`config.mk`:
```
export PLATFORM = asap7
export DESIGN_NAME = uart_reg_master
export DESIGN_NICKNAME = d
export VERILOG_FILES = /design/src/rtl/uart_reg_master.sv
export SDC_FILE = /design/constraint.sdc
export NUM_CORES = 1
export LEC_CHECK = 0
export ABC_AREA = 1
export BUFFER_PORTS_ARGS = -buffer_cell BUFx2_ASAP7_75t_R
export CORE_MARGIN = 1.2
export CORE_UTILIZATION = 53
export CORNER = TC
export CTS_CLUSTER_SIZE = 20
export DETAILED_ROUTE_END_ITERATION = 10
export PLACE_DENSITY = 0.88
export SYNTH_ARGS = -nofsm -noshare
export SYNTH_HDL_FRONTEND = slang
export SYNTH_SLANG_ARGS = --single-unit
```
`constraint.sdc`:
```
# times in ps, capacitances in fF
create_clock -name clk -period 390 [get_ports clk]
set_clock_uncertainty 10 [all_clocks]
set_input_delay 78 -clock clk [delete_from_list [all_inputs] [get_ports clk]]
set_output_delay 78 -clock clk [all_outputs]
set_load 0.5 [all_outputs]
```
`src/rtl/uart_reg_master.sv`:
```
// uart_reg_master: host command port to UART register-bus initiator, with an
// optional round-robin polling engine that drains received bytes.
//
// Optional feature macro: UART_AUTOPOLL_EN (polling engine present when defined).
//
// Ports:
//   clk, rst_n                      clock, asynchronous active-low reset
//   cmd_valid/ready/write/addr/wdata host command (valid/ready)
//   rsp_valid/ready/rdata           read response (valid/ready)
//   addr, we, re, write_data        register-bus strobes (one cycle each)
//   read_data                       register-bus read data (combinational)
//   poll_en                         per-channel poll enable
//   poll_valid/ready/chan/data      polled receive byte stream
module uart_reg_master #(
    parameter int unsigned ADDR_W    = 22,
    parameter int unsigned DATA_W    = 32,
    parameter int unsigned POLL_DIV  = 1024,
    parameter int unsigned SR_RX_BIT = 0
) (
    input  logic              clk,
    input  logic              rst_n,
    input  logic              cmd_valid,
    output logic              cmd_ready,
    input  logic              cmd_write,
    input  logic [ADDR_W-1:0] cmd_addr,
    input  logic [DATA_W-1:0] cmd_wdata,
    output logic              rsp_valid,
    input  logic              rsp_ready,
    output logic [DATA_W-1:0] rsp_rdata,
    output logic [ADDR_W-1:0] addr,
    output logic              we,
    output logic              re,
    output logic [DATA_W-1:0] write_data,
    input  logic [DATA_W-1:0] read_data,
    input  logic [3:0]        poll_en,
    output logic              poll_valid,
    input  logic              poll_ready,
    output logic [1:0]        poll_chan,
    output logic [7:0]        poll_data
);

    typedef enum logic [2:0] {IDLE, WR, RD, RSP, P_SR, P_RDR, P_OUT} state_t;

    state_t state;
    state_t state_nxt;
    logic   cmd_ready_nxt;

`ifdef UART_AUTOPOLL_EN
    localparam int unsigned CNT_W = $clog2(POLL_DIV);

    logic [CNT_W-1:0] cnt;
    logic [CNT_W-1:0] cnt_nxt;
    logic             poll_due;
    logic             poll_due_nxt;
    logic [1:0]       ptr;
    logic [1:0]       ch;
    logic [1:0]       sel_ch;
    logic [1:0]       cand;

    // First enabled channel at or after ptr; lowest offset wins.
    always_comb begin
        sel_ch = ptr;
        cand   = ptr;
        for (int i = 3; i >= 0; i--) begin
            cand = ptr + 2'(i);
            if (poll_en[cand]) sel_ch = cand;
        end
    end
`else
    logic unused_poll;
    assign unused_poll = ^{poll_en, poll_ready, 1'(SR_RX_BIT), 1'(POLL_DIV)};
    assign poll_valid  = 1'b0;
    assign poll_chan   = 2'b00;
    assign poll_data   = 8'h00;
`endif

    // Next state, plus next poll counter so cmd_ready can be registered.
    always_comb begin
        state_nxt = state;
        case (state)
            IDLE: begin
`ifdef UART_AUTOPOLL_EN
                if (poll_due) state_nxt = P_SR;
                else
`endif
                if (cmd_valid && cmd_ready) state_nxt = cmd_write ? WR : RD;
            end
            WR:  state_nxt = IDLE;
            RD:  state_nxt = RSP;
            RSP: if (rsp_ready) state_nxt = IDLE;
`ifdef UART_AUTOPOLL_EN
            P_SR:  state_nxt = read_data[SR_RX_BIT] ? P_RDR : IDLE;
            // First P_RDR cycle is the bus gap, second carries the strobe.
            P_RDR: if (re) state_nxt = P_OUT;
            P_OUT: if (poll_ready) state_nxt = IDLE;
`endif
            default: state_nxt = IDLE;
        endcase

`ifdef UART_AUTOPOLL_EN
        cnt_nxt = cnt;
        if (state == IDLE && state_nxt == P_SR) cnt_nxt = CNT_W'(POLL_DIV - 1);
        else if (cnt != '0)                     cnt_nxt = cnt - CNT_W'(1);
        poll_due_nxt  = (cnt_nxt == '0) && (poll_en != 4'b0000);
        cmd_ready_nxt = (state_nxt == IDLE) && !poll_due_nxt;
`else
        cmd_ready_nxt = (state_nxt == IDLE);
`endif
    end

    // State register and registered outputs; strobes default low each cycle.
    always_ff @(posedge clk or negedge rst_n) begin
        if (!rst_n) begin
            state      <= IDLE;
            cmd_ready  <= 1'b1;
            rsp_valid  <= 1'b0;
            rsp_rdata  <= '0;
            addr       <= '0;
            we         <= 1'b0;
            re         <= 1'b0;
            write_data <= '0;
`ifdef UART_AUTOPOLL_EN
            cnt        <= CNT_W'(POLL_DIV - 1);
            poll_due   <= 1'b0;
            ptr        <= 2'd0;
            ch         <= 2'd0;
            poll_valid <= 1'b0;
            poll_chan  <= 2'd0;
            poll_data  <= 8'h00;
`endif
        end else begin
            state      <= state_nxt;
            cmd_ready  <= cmd_ready_nxt;
            addr       <= '0;
            we         <= 1'b0;
            re         <= 1'b0;
            write_data <= '0;
`ifdef UART_AUTOPOLL_EN
            cnt        <= cnt_nxt;
            poll_due   <= poll_due_nxt;
`endif
            case (state)
                IDLE: begin
`ifdef UART_AUTOPOLL_EN
                    if (poll_due) begin
                        ch   <= sel_ch;
                        re   <= 1'b1;
                        addr <= ADDR_W'({sel_ch, 2'b01});
                    end else
`endif
                    if (cmd_valid && cmd_ready) begin
                        addr <= cmd_addr;
                        if (cmd_write) begin
                            we         <= 1'b1;
                            write_data <= cmd_wdata;
                        end else begin
                            re <= 1'b1;
                        end
                    end
                end
                RD: begin
                    rsp_valid <= 1'b1;
                    rsp_rdata <= read_data;
                end
                RSP: begin
                    if (rsp_ready) begin
                        rsp_valid <= 1'b0;
                        rsp_rdata <= '0;
                    end
                end
`ifdef UART_AUTOPOLL_EN
                P_SR: begin
                    if (!read_data[SR_RX_BIT]) ptr <= ch + 2'd1;
                end
                P_RDR: begin
                    if (!re) begin
                        re   <= 1'b1;
                        addr <= ADDR_W'({ch, 2'b11});
                    end else begin
                        poll_valid <= 1'b1;
                        poll_chan  <= ch;
                        poll_data  <= read_data[7:0];
                    end
                end
                P_OUT: begin
                    if (poll_ready) begin
                        poll_valid <= 1'b0;
                        poll_chan  <= 2'd0;
                        poll_data  <= 8'h00;
                        ptr        <= ch + 2'd1;
                    end
                end
`endif
                default: ;
            endcase
        end
    end

endmodule

```
Yosys cells after proc, flatten, opt, wreduce, memory -nomap -nowiden --
Index checks and enable logic that the tools add are counted.
Storage, ports and cells: bits in registers 93, input bits 96, logic and storage cells 35
Operators by class: equal/unequal tests 3, multiplexer cells 19, reductions and logical operators 5
Operator list (number):
- $mux 32 | 4
- $pmux 32 s2 | 1
- $mux 22 | 2
- $pmux 3 s3 | 1
- $mux 1 | 7
- $eq 3x2->1 const B | 2
- $logic_not 3->1 | 2
- $mux 3 | 2
- $mux 2 | 1
- $ne 2x2->1 const B | 1
- $pmux 1 s2 | 1
- $reduce_and 2->1 | 1
- $reduce_bool 2->1 | 1
- $logic_and 1x1->1 | 1

Longest topological paths before layout --
Gate-level depths: netlist (run 1).
depth after elaboration 4, mapped depth 5

Worst setup path before layout (run 1) --
No wires, ideal clock.
path kind flip-flop to flip-flop, start point register state[1], end point register rsp_rdata[10], setup time 26.9 ps, data arrival time 170.8 ps, data required time 353.1 ps, setup slack 182.3 ps, stages on the path, launching flop included 6, buffers on the path 2, period minus slack after synthesis 207.7 ps, cell sequence DFFASRHQNx1 -> INVx2 -> OA21x2 -> BUFx6f -> BUFx6f -> OAI21x1
Between the ends: word-level cells in the longest chain between the ends 3, elaborated cells on any way between the ends 6
RTL lines:
- start: declaration | line 44 | state_t state;
- start signal: assignment | line 132 | state <= state_nxt;
- $eq 3x2->1 | line 142 | case (state)
- $ne 2x2->1 (no source line) or $reduce_bool 2->1 (tied branches)
- $reduce_and 2->1 (no source line)
- end signal: assignment | line 163 | rsp_rdata <= read_data;
- end: declaration | line 29 | output logic [DATA_W-1:0] rsp_rdata,
Several ways; a longest one is shown, not always the timed one. A chain may end at the register's enable or synchronous reset.

Worst setup path in the final report (run 1) --
start point register state[1], end point register write_data[7]
Between the ends: word-level cells in the longest chain between the ends 2
RTL lines:
- $logic_not 3->1 | line 142
- $mux 32 | line 142
- end signal: assignment | line 155 | write_data <= cmd_wdata;
- end: declaration | line 33 | output logic [DATA_W-1:0] write_data,
No other way between the ends.

==> results of run 1 <==
==> layout make-up <==
class	count	area, µm²	share of cell area
Sequential cell	92	34.88	0.4492
Tie cell	103	4.505	0.05803
Clock buffer	14	1.516	0.01953
Tap cell	76	2.216	0.02854
Multi-Input combinational cell	133	15.35	0.1977
Clock inverter	2	0.1458	0.001878
Inverter	124	5.511	0.07099
Timing Repair Buffer	183	13.52	0.1741
==> metrics by stage <==
step / hold slack [ps] / power (µW) / setup slack, ps / instance area (µm²) / std cells
6_report: 7.675 / 861.4 / 107.6 / 77.64 / 727
4_1_cts: 5.942 / 868.9 / 108.5 / 77.64 / 727
3_3_place_gp: 45.96 / 710.0 / 119.7 / 75.98 / 711
3_5_place_dp: 46.60 / 718.7 / 115.8 / 75.98 / 711
2_1_floorplan: 41.33 / 629.3 / 182.3 / 63.44 / 480
5_1_grt: 1.178 / 900.0 / 100.6 / 77.64 / 727
==> cell usage after synthesis, drive strengths merged <==
library cell / n / share of area
AND3: 22 / 0.033
AO21: 2 / 0.0030
NOR3: 32 / 0.087
OA21: 1 / 0.0017
TIELO: 1 / 0.00074
TIEHI: 1 / 0.00074
NOR2: 4 / 0.0079
BUF: 28 / 0.054
NAND3: 1 / 0.0049
OAI21: 34 / 0.067
DFFASRHQN: 92 / 0.59
AND2: 2 / 0.0030
INV: 124 / 0.093
NAND2: 35 / 0.053
==> registers in the layout, indices dropped and copies added (netlist names) <==
signal / flops
rsp_rdata: 32
write_data: 32
addr: 22
state: 2
cmd_ready: 1
re: 1
rsp_valid: 1
we: 1
==> power breakdown <==
part / switching [µW] / total [µW] / internal [µW]
logic: 206 / 344 / 138
clock network: 88.8 / 157 / 68.4
registers: 49.5 / 361 / 311
==> cells in the final DEF, fill, tap and decap left out, types with 2 or more instances in the layout <==
cell type	instances
AND2x2_ASAP7_75t_R	2
AND3x1_ASAP7_75t_R	22
AO21x1_ASAP7_75t_R	2
BUFx10_ASAP7_75t_R	3
BUFx2_ASAP7_75t_R	189
BUFx3_ASAP7_75t_R	2
BUFx6f_ASAP7_75t_R	2
DFFASRHQNx1_ASAP7_75t_R	92
INVx1_ASAP7_75t_R	121
INVx3_ASAP7_75t_R	3
NAND2x1_ASAP7_75t_R	34
NOR2x1_ASAP7_75t_R	2
NOR2x2_ASAP7_75t_R	2
NOR3x1_ASAP7_75t_R	32
OAI21x1_ASAP7_75t_R	34
TIEHIx1_ASAP7_75t_R	92
TIELOx1_ASAP7_75t_R	11
==> worst reg2reg max path, stage delays in order, from the launching register on <==
cell and delay (ps):
DFFASRHQNx1_ASAP7_75t_R 94, NAND2x2_ASAP7_75t_R 66, BUFx3_ASAP7_75t_R 68, NOR3x1_ASAP7_75t_R 39
==> worst max path at each step <==
stage | slack [ps] | startpoint | cells past startpoint | end
2_1_floorplan | 182 | state[1] | 5 | rsp_rdata[10]
3_3_place_gp | 120 | state[1] | 3 | write_data[7]
3_5_place_dp | 116 | state[1] | 3 | write_data[7]
4_1_cts | 108 | cmd_ready | 2 | cmd_ready
5_1_grt | 101 | cmd_ready | 2 | cmd_ready
6_report | 108 | state[1] | 3 | write_data[7]
==> cells by family (layout without fill, tap and decap cells) <==
| logic type | after synthesis | count (layout) | synth area share |
|---|---|---|---|
| DFF | 92 | 92 | 0.5909 |
| and+or+nand+nor | 96 | 96 | 0.1882 |
| buffers and inverters | 152 | 323 | 0.1475 |
| AOI/OAI and AO/OA | 37 | 37 | 0.07189 |
| other | 2 | 103 | 0.001482 |
==> layer usage <==
metal	track usage	vias to the layer above	wire, µm
M7	0	-	0
M6	0	0	0
M5	0.06063	2	129
M4	0.04171	125	163
M3	0.1702	295	547
M2	0.1641	1893	347
M1	-	1509	-
==> key figures, run 1 <==
Worst setup path
  • Internal reg-to-reg setup slack: 108 ps
  • Startpoint of the most critical register-to-register path: state[1]
  • Crit path largest cell delay: 94 ps
  • Crit-path slowest cell: DFFASRHQNx1_ASAP7_75t_R
  • CP top delay family: simple AND/OR/NAND/NOR gates
  • Crit-path cells: NAND2x2 > BUFx3 > NOR3x1
  • Cell count of the worst reg-to-reg path: 3
  • Endpoint of the lowest-slack register-to-register path: write_data[7]
  • Buffers & Inverters on Critical Path: 1
  • Crit end category: register
  • CP max FO: 20
  • Data required time of the worst path: 439 ps
  • CP Data Arrival Time: 332 ps
  • Type of the setup path with the least slack: register to register
  • Worst Setup Start Kind: register

Clock tree
  • Clock buffer depth: 2
  • Postcts setup bufs: 0
  • Post-cts gate resize count: 0
  • Worst-path clk slew: 44 ps
  • Count of hold buffers inserted by post-cts repair: 0
  • Clock tree from TritonCTS: done
  • H-tree depth reported by CTS: 3
  • Master cell of the clock root buffer: BUFx2_ASAP7_75t_R
  • Inserted Clock Buffers: 9
  • Sink Count: 92
  • Insertion delay of the later-clocked pin in the worst-skew pair: 66 ps

Layout
  • Filler Cells Inserted: 547
  • Number of nets in the final layout: 742
  • Fraction of final layout cells with drive strength greater than 1: 0.3210
  • Utilization after layout: 0.7223
  • Count of antenna diodes in the layout: 0
  • Area delta synth->final: 31.55%

STA
  • Actual transition at the worst max-transition pin: 185.2 ps
  • Max-slew headroom: 0.4213
  • Achievable clock frequency: 3.540 GHz
  • Min Tclk post-route: 282.4 ps
  • Finish-stage setup viols: 0
  • Final max-slew violation count: 0
  • Sum Neg Setup Slack: 0 ps
  • Hold violation count in the final report: 0
  • Portion of the clock cycle consumed by the worst path in the final layout: 0.7242
  • Unrepaired setup endpoints after global routing: false

Routing
  • Via density per instance: 5.260
  • Total wire length: 1.188 mm
  • Detailed-router iteration count before antenna repair: 4
  • Remaining number of nets flagged by the antenna check after routing: 0
  • Routed WL per cell: 1.634 µm
  • Initial drt markers: 86
  • Via Count: 3824
  • Drc violations: 0

Worst hold path
  • Hold Startpoint: cmd_addr[12]
  • Worst hold-check path type: primary input to register
  • Hold path depth: 2
  • Endpoint, Worst Hold: addr[12]

Placement
  • Routability congestion estimate from global placement: 0.5491
  • Port buffer count: 180
  • Detailed Place HPWL: 980 µm

Global route
  • Number of global-route vias before repair: 3921
  • First-pass GRT wire length: 1.858 mm
  • Combined global-route utilization of all metal layers: 0.08770
  • Largest net degree at the start of global routing: 52
  • Congestion Overflow GR: 0

Synth
  • Syn avg cell area: 0.1557 µm²
  • Flop and latch count out of synthesis: 92
  • Synthesis warning total: 1
  • Sequential fraction of the synthesis area: 0.5909
  • Cell Area, Synth: 59.02 µm²
  • Gate Count Post-Synth: 379
  • Post-synthesis cell type count: 22

Run
  • Max-cap violation count: 0

Power
  • Total power divided by cell area: 11100 nW/µm²
  • Maximum VDD drop: 5.826 mV
  • Leak Pwr: 0.04725 µW

Floorplanning
  • Die footprint: 167.8 µm²
  • Overall die height: 12.95 µm
  • Chip width: 12.95 µm
  • Row count: 38
  • Initial cell density of the core: 0.5491
  • Boundary Pins: 197
  • Floorplan core area: 107.5 µm²

Outcome
  • Outcome: completed
Note: power is estimated with default switching activity, not from simulation.
==> run 2: changes to the inputs <==
CORE_UTILIZATION = 49   (was 53)
PLACE_DENSITY = 0.82   (was 0.88)
clock period = 265 ps   (was 390 ps; I/O delays follow)
==> key figures, run 2 (synthesis gave the netlist of run 1 again) <==
STA
  • Actual transition at the worst max-transition pin: 99.07 ps
  • Sum Neg Setup Slack: 0 ps
  • Max-slew headroom: 0.6904
  • Portion of the clock cycle consumed by the worst path in the final layout: 0.9269
  • Unrepaired setup endpoints after global routing: false
  • Achievable clock frequency: 4.071 GHz
  • Hold violation count in the final report: 0
  • Finish-stage setup viols: 0
  • Final max-slew violation count: 0
  • Min Tclk post-route: 245.6 ps

Worst hold path
  • Worst hold-check path type: primary input to register
  • Endpoint, Worst Hold: rsp_valid
  • Hold Startpoint: rsp_ready
  • Hold path depth: 3

Floorplanning
  • Initial cell density of the core: 0.5010
  • Row count: 40
  • Overall die height: 13.37 µm
  • Floorplan core area: 117.8 µm²
  • Chip width: 13.37 µm
  • Boundary Pins: 197
  • Die footprint: 178.9 µm²

Routing
  • Initial drt markers: 47
  • Routed wire length on M4: 151 µm
  • M2 Wirelength: 384 µm
  • Total wire length: 1.296 mm
  • Via density per instance: 5.333
  • Routed WL per cell: 1.563 µm
  • Via Count: 4421
  • M3 WL post-DR: 651 µm
  • Detailed-router iteration count before antenna repair: 4
  • Remaining number of nets flagged by the antenna check after routing: 0
  • Drc violations: 0

Worst setup path
  • Type of the setup path with the least slack: register to output pin
  • Crit end category: output pin
  • Crit-path cells: INVx4 > BUFx2
  • CP top delay family: flip-flops
  • Internal reg-to-reg setup slack: 29 ps
  • Worst Setup Start Kind: register
  • CP Data Arrival Time: 183 ps
  • Crit path largest cell delay: 81 ps
  • Crit-path slowest cell: DFFASRHQNx1_ASAP7_75t_R
  • Buffers & Inverters on Critical Path: 2
  • CP max FO: 2
  • Endpoint of the lowest-slack register-to-register path: addr[2]
  • Critical path origin: cmd_ready
  • Cell count of the worst reg-to-reg path: 3
  • Data required time of the worst path: 202 ps
  • Startpoint of the most critical register-to-register path: state[1]

Power
  • Pwr Total: 1357 µW
  • Total power divided by cell area: 15850 nW/µm²
  • Leak Pwr: 0.05555 µW
  • Maximum VDD drop: 7.732 mV

Layout
  • Filler Cells Inserted: 519
  • Fraction of final layout cells with drive strength greater than 1: 0.4099
  • Commonest non-fill, non-tap cell in the layout: BUFx2_ASAP7_75t_R
  • Number of nets in the final layout: 840
  • Count of antenna diodes in the layout: 0
  • Commonest cells after routing, fill and taps aside: BUFx2_ASAP7_75t_R (268), INVx1_ASAP7_75t_R (121), DFFASRHQNx1_ASAP7_75t_R (92), TIEHIx1_ASAP7_75t_R (92)
  • Largest registers in the final layout: rsp_rdata: 32 flops, write_data: 32 flops, addr: 22 flops
  • Area delta synth->final: 45.11%

Global route
  • First-pass GRT wire length: 2.087 mm
  • Largest net degree at the start of global routing: 50
  • Combined global-route utilization of all metal layers: 0.09021
  • Congestion Overflow GR: 0
  • Number of global-route vias before repair: 4490

Clock tree
  • H-tree depth reported by CTS: 3
  • Clock tree from TritonCTS: done
  • Postcts setup bufs: 0
  • Worst-path clk slew: 26 ps
  • Sink Count: 92
  • Master cell of the clock root buffer: BUFx4_ASAP7_75t_R
  • Inserted Clock Buffers: 9
  • Clock buffer depth: 2
  • Post-cts gate resize count: 0
  • Insertion delay of the later-clocked pin in the worst-skew pair: 63 ps
  • Count of hold buffers inserted by post-cts repair: 89

Placement
  • Routability congestion estimate from global placement: 0.5422
  • Port buffer count: 180
  • Detailed Place HPWL: 973 µm

Outcome
  • Outcome: completed

Run
  • Max-cap violation count: 0
[run 2: cell type report]
cell class | instances | area, µm² | share of cell area
Inverter | 124 | 5.511 | 0.06435
Sequential cell | 92 | 34.88 | 0.4072
Tie cell | 103 | 4.505 | 0.05260
Multi-Input combinational cell | 133 | 15.35 | 0.1793
Tap cell | 80 | 2.333 | 0.02724
Clock buffer | 14 | 1.823 | 0.02128
Clock inverter | 2 | 0.1604 | 0.001873
Timing Repair Buffer | 281 | 21.08 | 0.2462
[run 2: routing by layer]
metal,part of all wire,track usage,up-vias
M1,-,-,1704
M2,0.30,0.1708,2279
M3,0.50,0.1862,316
M4,0.12,0.03534,122
M5,0.084,0.05206,0
M6,0,0,0
M7,0,0,-
[run 2: worst reg2reg max path: cells and delay by family, from the launching register on]
kind,cells,stage delay [ps]
DFF,1,90
and+or+nand+nor,2,80
buffers and inverters,1,38
[run 2: power by group]
part           internal [µW]  switching (µW)
Sequential               460            74.1
Combinational            243             317
Clock                    130             132
[run 2: worst max-delay path by stage]
stage | slack (ps) | end | depth (start not counted)
floorplan | 57 | rsp_rdata[10] | 5
detailed placement | 32 | addr[2] | 3
CTS | 17 | cmd_ready | 2
global placement | 39 | addr[5] | 3
finish | 19 | cmd_ready | 2
global route | 12 | cmd_ready | 2
[run 2: metrics by stage]
step	instances	util	setup slack, ps	instance area, µm²	hold WS [ps]
after global placement	724	0.6551	38.88	77.17	46.24
final	829	0.7270	19.36	85.64	8.044
after global routing	829	0.7270	12.46	85.64	4.298
after detailed placement	724	0.6551	32.36	77.17	46.65
after CTS	829	0.7270	16.51	85.64	5.513
after floorplan	480	-	57.29	63.44	16.33
==> run 3: changes to the inputs <==
CELL_PAD_IN_SITES_DETAIL_PLACEMENT = 1   (was default)
CELL_PAD_IN_SITES_GLOBAL_PLACEMENT = 2   (was default)
CORE_UTILIZATION = 31   (was 49)
PLACE_DENSITY = 0.83   (was 0.82)
==> key figures, run 3 (synthesis gave the netlist of run 1 again) <==
Worst setup path
  • Internal reg-to-reg setup slack: 26 ps
  • Crit end category: output pin
  • Type of the setup path with the least slack: register to output pin
  • Endpoint of the lowest-slack register-to-register path: cmd_ready
  • Crit-path slowest cell: DFFASRHQNx1_ASAP7_75t_R
  • CP Data Arrival Time: 186 ps
  • CP max FO: 2
  • Worst Setup Start Kind: register
  • CP top delay family: flip-flops
  • Buffers & Inverters on Critical Path: 2
  • Cell count of the worst reg-to-reg path: 3
  • Startpoint of the most critical register-to-register path: state[1]
  • Data required time of the worst path: 202 ps
  • Crit-path cells: INVx4 > BUFx2
  • Crit path largest cell delay: 82 ps

Clock tree
  • Worst-path clk slew: 26 ps
  • Master cell of the clock root buffer: BUFx4_ASAP7_75t_R
  • Inserted Clock Buffers: 9
  • Clock buffer depth: 2
  • Insertion delay of the later-clocked pin in the worst-skew pair: 64 ps
  • H-tree depth reported by CTS: 3
  • Sink Count: 92
  • Postcts setup bufs: 0
  • Clock tree from TritonCTS: done

Floorplanning
  • Floorplan core area: 185.2 µm²
  • Boundary Pins: 197
  • Chip width: 16.20 µm
  • Initial cell density of the core: 0.3187
  • Die footprint: 262.4 µm²
  • Overall die height: 16.20 µm
  • Row count: 50

Routing
  • Initial drt markers: 84
  • Via density per instance: 5.114
  • Drc violations: 0
  • Remaining number of nets flagged by the antenna check after routing: 0
  • Total wire length: 1.515 mm
  • Routed WL per cell: 1.787 µm
  • Detailed-router iteration count before antenna repair: 4
  • Via Count: 4337

Outcome
  • Outcome: completed

Global route
  • Number of global-route vias before repair: 4755
  • Combined global-route utilization of all metal layers: 0.07230
  • Congestion Overflow GR: 0
  • Largest net degree at the start of global routing: 37
  • First-pass GRT wire length: 2.397 mm

Layout
  • Number of nets in the final layout: 841
  • Area delta synth->final: 45.95%
  • Utilization after layout: 0.4652
  • Filler Cells Inserted: 1282
  • Commonest non-fill, non-tap cell in the layout: BUFx2_ASAP7_75t_R
  • Fraction of final layout cells with drive strength greater than 1: 0.4091
  • Count of antenna diodes in the layout: 0
  • Non-Filler Cell Area, Final: 86.14 µm²
  • Largest registers in the final layout: rsp_rdata: 32 flops, write_data: 32 flops, addr: 22 flops
  • Commonest cells after routing, fill and taps aside: BUFx2_ASAP7_75t_R (271), INVx1_ASAP7_75t_R (121), DFFASRHQNx1_ASAP7_75t_R (92), TIEHIx1_ASAP7_75t_R (92)

STA
  • Hold violation count in the final report: 0
  • Max-slew headroom: 0.7133
  • Sum Neg Setup Slack: 0 ps
  • Achievable clock frequency: 4.022 GHz
  • Portion of the clock cycle consumed by the worst path in the final layout: 0.9383
  • Final max-slew violation count: 0
  • Actual transition at the worst max-transition pin: 91.76 ps
  • Finish-stage setup viols: 0
  • Hold Worst Slack: 5.828 ps
  • Min Tclk post-route: 248.7 ps
  • Unrepaired setup endpoints after global routing: false

Worst hold path
  • Endpoint, Worst Hold: rsp_valid
  • Worst hold-check path type: primary input to register
  • Hold Startpoint: rsp_ready
  • Hold path depth: 3

Power
  • Part of the total power dissipated in the clock network: 0.188
  • Maximum VDD drop: 3.616 mV
  • Net switching power figure: 523.7 µW
  • Total power divided by cell area: 15640 nW/µm²
  • Pwr Total: 1347 µW
  • Leak Pwr: 0.05549 µW
  • Int Pwr: 823.5 µW
  • Combinational group share of total power: 0.416
  • Share of power burned in registers: 0.396
  • Net switching share of the total power: 0.3887

Placement
  • Dpl cell area: 77.73 µm²
  • Routability congestion estimate from global placement: 0.5279
  • Port buffer count: 180
  • Detailed Place HPWL: 1.136 mm

Run
  • Max-cap violation count: 0
-- run 3: final cells by class --
cell class                 instances  area [µm²]  area share
sequential                        92       34.88      0.4049
inverter                         124       5.511     0.06398
tap                              100       2.916     0.03385
multi-input combinational        133       15.35      0.1782
timing repair buffer             282       21.20      0.2461
tie                              103       4.505     0.05230
clock buffer                      14       1.779     0.02065
-- run 3: what timing repair did --
item                                    CTS  global route
hold buffers                             91             0
endpoints found under the setup margin    0             0
resized for setup                         0             0
hold endpoints to repair                114             0
-- run 3: stage by stage --
step	worst slack, ps	std cells
floorplan	57.29	480
global placement	29.44	743
detailed placement	26.88	743
CTS	10.82	848
global route	6.061	848
finish	16.35	848
-- run 3: power groups by stage --
| stage | Combinational (µW) | Clock [µW] | Sequential (µW) |
|---|---|---|---|
| 2_1_floorplan | 391 | 0 | 536 |
| 3_3_place_gp | 539 | 0 | 542 |
| 3_5_place_dp | 547 | 0 | 545 |
| 4_1_cts | 571 | 259 | 534 |
| 5_1_grt | 600 | 272 | 541 |
| 6_report | 560 | 254 | 533 |
-- run 3: worst max-delay path by stage --
stage	endpoint	depth (start not counted)	start
2_1_floorplan	rsp_rdata[10]	5	state[1]
3_3_place_gp	cmd_ready	3	state[1]
3_5_place_dp	cmd_ready	3	state[1]
4_1_cts	cmd_ready	2	cmd_ready
5_1_grt	cmd_ready	2	cmd_ready
6_report	cmd_ready	2	cmd_ready
-- run 3: metal layers --
layer,wire (µm),vias to the layer above,track usage
M7,0,-,0
M1,-,1704,-
M6,0,0,0
M5,111,0,0.03684
M4,171,109,0.04139
M2,489,2241,0.1262
M3,743,283,0.1507
-- run 3: worst min-delay path: stages --
cell and delay (ps):
BUFx2_ASAP7_75t_R 16, NAND2x1_ASAP7_75t_R 8, AO21x1_ASAP7_75t_R 20
